`src/rtl/pulse_seq_pkg.sv`:
```
// Shared types and constants for the pulse train sequencer: FSM state encoding,
// default widths and the slice helper used to unpack the flat per-channel buses.
package pulse_seq_pkg;

  typedef enum logic [0:0] {
    ST_IDLE = 1'b0,
    ST_RUN  = 1'b1
  } state_e;

  localparam int unsigned DEF_NCH = 4;
  localparam int unsigned DEF_TW  = 32;
  localparam int unsigned DEF_CW  = 16;

  // LSB of channel idx inside a flat bus of w-bit fields
  function automatic int unsigned field_lsb(input int unsigned idx, input int unsigned w);
    return idx * w;
  endfunction

endpackage

```
`src/rtl/pulse_window.sv`:
```
// One channel's pulse gate: high while delay <= t < delay+width within the period,
// evaluated on the next-state timebase so the registered output lines up with it.
module pulse_window #(
  parameter int unsigned TW = pulse_seq_pkg::DEF_TW
) (
  input  logic          clk_Seq,
  input  logic          rst,
  input  logic [TW-1:0] delay_i,
  input  logic [TW-1:0] width_i,
  input  logic [TW-1:0] period_i,
  input  logic [TW-1:0] t_next_i,
  input  logic          run_next_i,
  output logic          ch_o
);

  logic [TW:0] end_w;
  logic        hit_c;

  // End of window is one bit wider so delay+width can never wrap
  assign end_w = {1'b0, delay_i} + {1'b0, width_i};
  assign hit_c = run_next_i
               && (t_next_i >= delay_i)
               && ({1'b0, t_next_i} < end_w)
               && (t_next_i < period_i);

  always_ff @(posedge clk_Seq) begin
    if (rst) begin
      ch_o <= 1'b0;
    end else begin
      ch_o <= hit_c;
    end
  end

endmodule

```
`src/rtl/pulse_train_sequencer.sv`:
```
// Multi-channel pulse train scheduler: latches the config on trigger, runs N
// repetitions of period P and gates each channel by its own delay/width window.
module pulse_train_sequencer #(
  parameter int unsigned NCH = pulse_seq_pkg::DEF_NCH,
  parameter int unsigned TW  = pulse_seq_pkg::DEF_TW,
  parameter int unsigned CW  = pulse_seq_pkg::DEF_CW
) (
  input  logic              clk_Seq,
  input  logic              rst,
  input  logic              trig,
  input  logic              abort,
  input  logic [TW-1:0]     period,
  input  logic [CW-1:0]     n_pulses,
  input  logic [NCH*TW-1:0] delay_bus,
  input  logic [NCH*TW-1:0] width_bus,
  output logic [NCH-1:0]    ch_out,
  output logic              busy,
  output logic              done,
  output logic              cfg_err,
  output logic [CW-1:0]     rep_idx
);

  import pulse_seq_pkg::*;

  state_e            state_q, state_d;
  logic [TW-1:0]     t_q, t_d;
  logic [CW-1:0]     rep_q, rep_d;
  logic              busy_q, busy_d;
  logic              done_q, done_d;
  logic              cfg_err_q, cfg_err_d;
  logic [TW-1:0]     per_q, per_d;
  logic [CW-1:0]     num_q, num_d;
  logic [NCH*TW-1:0] dly_q, dly_d;
  logic [NCH*TW-1:0] wid_q, wid_d;

  always_ff @(posedge clk_Seq) begin
    if (rst) begin
      state_q   <= ST_IDLE;
      t_q       <= '0;
      rep_q     <= '0;
      busy_q    <= 1'b0;
      done_q    <= 1'b0;
      cfg_err_q <= 1'b0;
      per_q     <= '0;
      num_q     <= '0;
      dly_q     <= '0;
      wid_q     <= '0;
    end else begin
      state_q   <= state_d;
      t_q       <= t_d;
      rep_q     <= rep_d;
      busy_q    <= busy_d;
      done_q    <= done_d;
      cfg_err_q <= cfg_err_d;
      per_q     <= per_d;
      num_q     <= num_d;
      dly_q     <= dly_d;
      wid_q     <= wid_d;
    end
  end

  // busy_q doubles as "timebase live": the first RUN cycle only arms t=0
  always_comb begin
    state_d   = state_q;
    t_d       = t_q;
    rep_d     = rep_q;
    busy_d    = busy_q;
    done_d    = 1'b0;
    cfg_err_d = 1'b0;
    per_d     = per_q;
    num_d     = num_q;
    dly_d     = dly_q;
    wid_d     = wid_q;
    case (state_q)
      ST_IDLE: begin
        t_d    = '0;
        rep_d  = '0;
        busy_d = 1'b0;
        if (trig) begin
          if ((period == '0) || (n_pulses == '0)) begin
            cfg_err_d = 1'b1;
          end else begin
            state_d = ST_RUN;
            per_d   = period;
            num_d   = n_pulses;
            dly_d   = delay_bus;
            wid_d   = width_bus;
          end
        end
      end
      ST_RUN: begin
        if (abort) begin
          state_d = ST_IDLE;
          t_d     = '0;
          rep_d   = '0;
          busy_d  = 1'b0;
        end else if (!busy_q) begin
          busy_d = 1'b1;
          t_d    = '0;
          rep_d  = '0;
        end else if (t_q == per_q - TW'(1)) begin
          t_d = '0;
          if (rep_q == num_q - CW'(1)) begin
            state_d = ST_IDLE;
            busy_d  = 1'b0;
            rep_d   = '0;
            done_d  = 1'b1;
          end else begin
            rep_d = rep_q + CW'(1);
          end
        end else begin
          t_d = t_q + TW'(1);
        end
      end
      default: state_d = ST_IDLE;
    endcase
  end

  for (genvar i = 0; i < NCH; i++) begin : g_ch
    localparam int unsigned LSB = field_lsb(i, TW);
    pulse_window #(.TW(TW)) u_win (
      .clk_Seq    (clk_Seq),
      .rst        (rst),
      .delay_i    (dly_q[LSB +: TW]),
      .width_i    (wid_q[LSB +: TW]),
      .period_i   (per_q),
      .t_next_i   (t_d),
      .run_next_i (busy_d),
      .ch_o       (ch_out[i])
    );
  end

  assign busy    = busy_q;
  assign done    = done_q;
  assign cfg_err = cfg_err_q;
  assign rep_idx = rep_q;

endmodule

```
`config.mk`:
```
export PLATFORM = ihp-sg13g2
export DESIGN_NAME = pulse_train_sequencer
export DESIGN_NICKNAME = d
export VERILOG_FILES = /design/src/rtl/pulse_seq_pkg.sv /design/src/rtl/pulse_window.sv /design/src/rtl/pulse_train_sequencer.sv
export SDC_FILE = /design/constraint.sdc
export NUM_CORES = 1
export LEC_CHECK = 0
export BUFFER_PORTS_ARGS = -buffer_cell sg13g2_buf_2
export CORE_MARGIN = 25
export CORE_UTILIZATION = 51
export CTS_CLUSTER_SIZE = 7
export DETAILED_ROUTE_END_ITERATION = 16
export PLACE_DENSITY = 0.82
export SLEW_MARGIN = 20
export SYNTH_ARGS = -nofsm -noshare
export SYNTH_HDL_FRONTEND = slang
export SYNTH_HIERARCHICAL = 1
export SYNTH_SLANG_ARGS = --single-unit
```
`constraint.sdc`:
```
create_clock -name clk_Seq -period 4 [get_ports clk_Seq]
set_input_delay 1 -clock clk_Seq [delete_from_list [all_inputs] [get_ports clk_Seq]]
set_output_delay 1 -clock clk_Seq [all_outputs]
set_load 0.01 [all_outputs]
```
Word level (Yosys, flattened, before mapping)
Index checks and enable logic that the tools add are counted.
{"block": "op_classes", "muxes": 19, "n_lt_le_gt_ge": 9, "addsub": 8, "eq_ne": 3, "reduce_logical": 18, "bitwise_logic": 5}
{"cell": "adder 32 x 32 -> 33 bit", "count": 4}
{"cell": "less-than comparator 32 x 33 -> 1 bit", "count": 4}
{"cell": ">= comparator 32 bit", "count": 4}
{"cell": "2-to-1 mux 32 bit", "count": 3}
{"cell": "2-to-1 mux 16 bit", "count": 4}
{"cell": "one-hot mux 32 bit (2 select lines)", "count": 1}
{"cell": "adder 32 x 1 -> 32 bit (second input constant)", "count": 1}
{"cell": "== test 32 bit", "count": 1}
{"cell": "logical NOT 32 bit", "count": 1}
{"cell": "less-than comparator 32 bit", "count": 1}
{"cell": "one-hot mux 16 bit (2 select lines)", "count": 1}
{"cell": "subtractor 32 x 1 -> 32 bit (second input constant)", "count": 1}
{"cell": "adder 16 x 1 -> 16 bit (second input constant)", "count": 1}
{"cell": "== test 16 bit", "count": 1}
{"cell": "logical NOT 16 bit", "count": 1}
{"cell": "subtractor 16 x 1 -> 16 bit (second input constant)", "count": 1}
{"cell": "logical AND 1 bit", "count": 12}
{"cell": "2-to-1 mux 1 bit", "count": 8}
{"cell": "NOT 1 bit", "count": 5}
{"cell": "OR reduction 5 bit", "count": 1}
{"cell": "!= test 4 x 3 -> 1 bit (second input constant)", "count": 1}
{"cell": "one-hot mux 1 bit (2 select lines)", "count": 2}
{"cell": "AND reduction 3 bit", "count": 1}
{"cell": "OR reduction 3 bit", "count": 1}
{"cell": "logical OR 1 bit", "count": 1}
{"block": "totals", "reg_bits": 360, "inputBits": 308, "word_cells": 76, "out_inout_bits": 23}

Depth between registers and ports, before layout
{"block": "depth", "word_depth": 10, "depth_mapped": 28, "depth_no_buf": 21}

By module
Netlist, hierarchy kept.
{"mod": "pulse_window", "instances": 4, "area_per_inst_um2": 8268.9, "cells_each": 832}
{"mod": "pulse_train_sequencer", "instances": 1, "area_per_inst_um2": 32259.7, "cells_each": 2036}

Worst setup path after synthesis
No wires, ideal clock.
{"block": "synth_path", "path_type": "reg-to-reg", "start": "register per_q[1]", "end": "register g_ch[0].u_win.ch_o", "n_path_buf": 6, "setup_slack_ps": 558, "path_stages_with_launch": 28, "setup_time_ps": 118, "arrival_time_ps": 3325, "required_ps": 3882, "cell_sequence": "dfrbpq_1 > buf_4 > nor4_1 > buf_2 > nand4_1 > buf_4 > nor4_1 > mux2_1 > nor2_1 > and4_1 > buf_2 > a21o_1 > buf_8 > buf_8 > nor2_1 > nor2b_1 > o21ai_1 > a21o_1 > nand3_1 > a221oi_1 > nor3_1 > or4_1 > a21oi_1 > nor2b_1 > o21ai_1 > nand4_1 > a21oi_1 > nor2b_2"}
{"block": "synth_via", "elab_chain_len": 10, "word_cells_on_any_way": 16, "classes_between": "add/sub: 1; order compare: 3; eq/ne: 1; mux: 8; reduce/logical: 3"}
{"item": "from (decl)", "line": "pulse_train_sequencer.sv:31", "text": "logic [TW-1:0] per_q, per_d;"}
{"item": "from (signal assigned)", "line": "pulse_train_sequencer.sv:55", "text": "per_q <= per_d;"}
{"item": "subtractor 32 x 1 -> 32 bit (*)", "line": "pulse_train_sequencer.sv:101", "text": "end else if (t_q == per_q - TW'(1)) begin"}
{"item": "== test 32 bit (*)", "line": "pulse_train_sequencer.sv:101"}
{"item": "2-to-1 mux 32 bit (*)", "line": "pulse_train_sequencer.sv:101"}
{"item": "2-to-1 mux 32 bit (*)", "line": "pulse_train_sequencer.sv:97", "text": "end else if (!busy_q) begin"}
{"item": "2-to-1 mux 32 bit (*)", "line": "pulse_train_sequencer.sv:92", "text": "if (abort) begin"}
{"item": "one-hot mux 32 bit (2 select lines) (*)", "line": "pulse_train_sequencer.sv:74", "text": "case (state_q)"}
{"item": "via t_d[0]", "line": "pulse_train_sequencer.sv:26", "text": "logic [TW-1:0] t_q, t_d;"}
{"item": ">= comparator 32 bit", "line": "pulse_window.sv:22", "text": "&& (t_next_i >= delay_i)"}
{"item": "logical AND 1 bit", "line": "pulse_window.sv:22"}
{"item": "logical AND 1 bit", "line": "pulse_window.sv:23", "text": "&& ({1'b0, t_next_i} < end_w)"}
{"item": "logical AND 1 bit (*)", "line": "pulse_window.sv:24", "text": "&& (t_next_i < period_i);"}
{"item": "to (signal assigned)", "line": "pulse_window.sv:30", "text": "ch_o <= hit_c;"}
{"item": "to (decl)", "line": "pulse_window.sv:13", "text": "output logic ch_o"}
Mark *: on every way through the listed nets, which the timed path passes. The rest lies on a longest branch.
A chain may end at the register's enable or synchronous reset.

Worst setup path after layout
{"block": "layout_path", "start": "register per_q[1]", "end": "register g_ch[3].u_win.ch_o"}
{"block": "layout_via", "elab_chain_len": 10, "word_cells_on_any_way": 16, "classes_between": "add/sub: 1; order compare: 3; eq/ne: 1; mux: 8; reduce/logical: 3"}
{"item": "subtractor 32 x 1 -> 32 bit (*)", "line": "pulse_train_sequencer.sv:101"}
{"item": "== test 32 bit (*)", "line": "pulse_train_sequencer.sv:101"}
{"item": "2-to-1 mux 32 bit (*)", "line": "pulse_train_sequencer.sv:101"}
{"item": "2-to-1 mux 32 bit (*)", "line": "pulse_train_sequencer.sv:97"}
{"item": "2-to-1 mux 32 bit (*)", "line": "pulse_train_sequencer.sv:92"}
{"item": "one-hot mux 32 bit (2 select lines) (*)", "line": "pulse_train_sequencer.sv:74"}
{"item": "via t_d[19]", "line": "pulse_train_sequencer.sv:26"}
{"item": ">= comparator 32 bit", "line": "pulse_window.sv:22"}
{"item": "logical AND 1 bit", "line": "pulse_window.sv:22"}
{"item": "logical AND 1 bit", "line": "pulse_window.sv:23"}
{"item": "logical AND 1 bit (*)", "line": "pulse_window.sv:24"}
{"item": "to (signal assigned)", "line": "pulse_window.sv:30"}
{"item": "to (decl)", "line": "pulse_window.sv:13"}
Marked as above.

==> run_results.csv <==
group,metric,value,unit
finish,layout-drive-gt1-share,0.09007,
worst_setup_path,crit_path_start,"per_q[1]",
drt,viasPerCell,6.557,
grt,grt_max_degree,9,
worst_setup_path,ff2ff_path_depth,26,
sta,fin_crit,3741,ps
finish,area_delta_synth_final,11.40,%
drt,ant_nets,0,
drt,drcViolationCount,0,
worst_setup_path,worst_setup_path_end_kind,"flip-flop",
placement,dp_cells,6009,
drt,drt_iter0_drc,3177,
yosys,syn_area,65340,µm²
drt,via_count,39890,
worst_setup_path,crit_required,4180,ps
yosys,yosys_register_bits,360,
worst_setup_path,path_max_fanout,8,
floorplanning,die_h,407.9,µm
finish,fin_cells,6084,
yosys,yosysMostFrequentCell,"nand2_1",
worst_setup_path,path_class,"reg2reg",
worst_setup_path,critPathArrivalTime,3920,ps
drt,routedWlPerCell,27.93,µm
clock_tree,cts_root_buf,"buf_16",
yosys,synth_top_area_cell,"dfrbpq_1",
worst_setup_path,crit_end,"g_ch[3].u_win/ch_o",
grt,grt_pass1_wl,255.1,mm
run,maxCapViolations,0,
finish,nets,6389,
finish,diodes,0,
clock_tree,clk_pin_slew,20,ps
placement,hpwl,139.9,mm
power,irDropWorstVdd,0.007685,V
placement,post_dp_cell_area,69690,µm²
yosys,synth_top_area_frac,0.2699,
floorplanning,rows,94,
drt,wl,169.9,mm
finish,fillerInstances,7221,
sta,worst_slew_pin_slew,636.4,ps
grt,track_usage,0.1273,
sta,hold_viol_final,0,
placement,io_buffers,330,
clock_tree,cts.sink_count,360,
yosys,synth.area.top_cells,"dfrbpq_1 27%, nand2_1 11%, a21oi_1 7.8%",
worst_setup_path,r2r-start,"per_q[1]",
finish,design_area,72790,µm²
power,leakagePower,3694,nW
floorplanning,dieArea,166400,µm²
worst_setup_path,rrSetupSlack,260,ps
yosys,synth_ff_type,"dfrbpq_1",
grt,grt_pass1_vias,37150,
floorplanning,nWellTaps,0,
clock_tree,clock_path_buffers,3,
worst_setup_path,start_kind,"flip-flop",
sta,relSlewSlack,0.7462,
worst_hold_path,min_path_type,"reg2reg",
yosys,post_synth_inst_count,5364,
grt,antenna_found_initial,0,
placement,place.gp.congestion,0.5948,
sta,clock.fmax,267.3,MHz
outcome,status,"complete, no violations",
yosys,ys_warn_count,7,
clock_tree,cts_buffers,61,
clock_tree,clock_latency,300,ps
floorplanning,initial_core_util,0.5149,
drt,first_pass_iters,5,
sta,setup_viol,0,
power,powerDensity,143.9,nW/µm²
worst_setup_path,regToRegEndpoint,"g_ch[3].u_win/ch_o",
floorplanning,die_w,407.9,µm
floorplanning,io_pins,331,
sta,fin_skew,7.804,ps
grt,grt-ovfl-total,0,
sta,drv_fanout,0,
yosys,ys_seq_area_frac,0.2699,
clock_tree,cts.htree.levels,3,
yosys,avgSynthCellArea,12.18,µm²
clock_tree,tritoncts,"done",
yosys,synth_cell_types,39,
yosys,ys_top_cells_by_count,"959 x nand2_1, 561 x a21oi_1, 402 x nor2_1",
floorplanning,core-area,126900,µm²
clock_tree,holdBufCountCts,0,
sta,report.final.slew_viol_count,0,
sta,finalCritPeriodShare,0.9352,
==> state kept, by name, summed over array words and instances, names as in the netlist <==
| signal | flops |
|---|---|
| wid_q | 128 |
| done | 1 |
| t_q | 32 |
| state_q | 1 |
| rep_idx | 16 |
| g_ch.u_win/ch_o | 4 |
| num_q | 16 |
| cfg_err | 1 |
| busy | 1 |
| dly_q | 128 |
| per_q | 32 |
==> metrics by stage <==
stage / worst slack [ps] / setup TNS, ps / power, mW / util / hold slack (ps)
floorplan: 557.6 / 0 / 6.427 / - / 275.5
global placement: 145.5 / 0 / 6.800 / 0.5492 / 283.5
detailed placement: -71.60 / -71.60 / 6.853 / 0.5492 / 290.2
CTS: 115.7 / 0 / 10.42 / 0.5727 / 296.8
global route: -17.73 / -17.73 / 10.79 / 0.5736 / 309.4
finish: 259.1 / 0 / 10.48 / 0.5736 / 296.3
==> where the power goes <==
group          internal, mW  total [mW]  switching, mW
sequential             5.09        5.27          0.177
combinational         0.635        1.62          0.980
clock                  2.36        3.59           1.23
==> area by class of cell <==
type	instances	area [µm²]	area share
Clock inverter	1	10.89	0.0001496
Timing Repair Buffer	804	6563	0.09016
Sequential cell	360	17640	0.2423
Tie cell	360	2613	0.03589
Inverter	245	1334	0.01832
Clock buffer	65	2948	0.04051
Multi-Input combinational cell	4249	41680	0.5727
==> per-layer routing <==
layer / share of wire / track usage / wire [µm] / vias to the layer above
Metal1: - / - / - / 19750
Metal3: 0.45 / 0.2066 / 76390 / 2009
Metal5: 0.0017 / 0 / 282 / -
Metal2: 0.47 / 0.3022 / 79340 / 18100
Metal4: 0.082 / 0.01022 / 13910 / 35
==> worst min path at each step <==
stage | startpoint | to | cells after the start
floorplan | dly_q[101] | dly_q[101] | 2
CTS | wid_q[110] | wid_q[110] | 2
finish | wid_q[14] | wid_q[14] | 2
global route | wid_q[46] | wid_q[46] | 2
global placement | wid_q[11] | wid_q[11] | 2
detailed placement | wid_q[11] | wid_q[11] | 2
==> cell families after synthesis <==
kind of cell / count (synthesis) / synth area share
flops: 360 / 0.2699
other cells: 5 / 0.0005554
simple gates: 2602 / 0.3514
mux: 36 / 0.01011
xor+xnor: 358 / 0.07953
buf+inv: 750 / 0.09250
compound gates: 1253 / 0.1960
==> what timing repair did <==
action                     4_1_cts  5_1_grt
resized for setup                2       12
setup endpoints to repair        3        4
setup buffers                    2        7
pin swaps                        1        2
==> placed cells by master (no fill, tap or decap), types with 178 or more instances in the layout <==
master    Yosys  layout
a21oi_1     561     561
buf_1       359     431
buf_2        64     367
dfrbpq_1    360     360
inv_1       245     245
nand2_1     959     959
nand2b_1    191     190
nor2_1      402     398
o21ai_1     304     304
tiehi         5     360
xnor2_1     180     180
xor2_1      178     178
==> critical path, stage by stage (launching register included) <==
cell	delay, ps
dfrbpq_1	240
nor4_2	200
nand4_1	140
buf_4	130
buf_1	90
nor4_2	100
xnor2_1	140
and4_1	190
and4_1	260
a21o_1	200
buf_2	160
buf_2	160
nor2_1	90
buf_2	170
xor2_1	130
nor3_1	200
a22oi_1	140
a21o_1	140
a22oi_1	80
a221oi_1	60
nand2b_1	100
o21ai_1	50
a221oi_1	100
o21ai_1	60
nand4_1	110
a21oi_1	90
nor2b_2	110
Note: power is estimated with default switching activity, not from simulation.
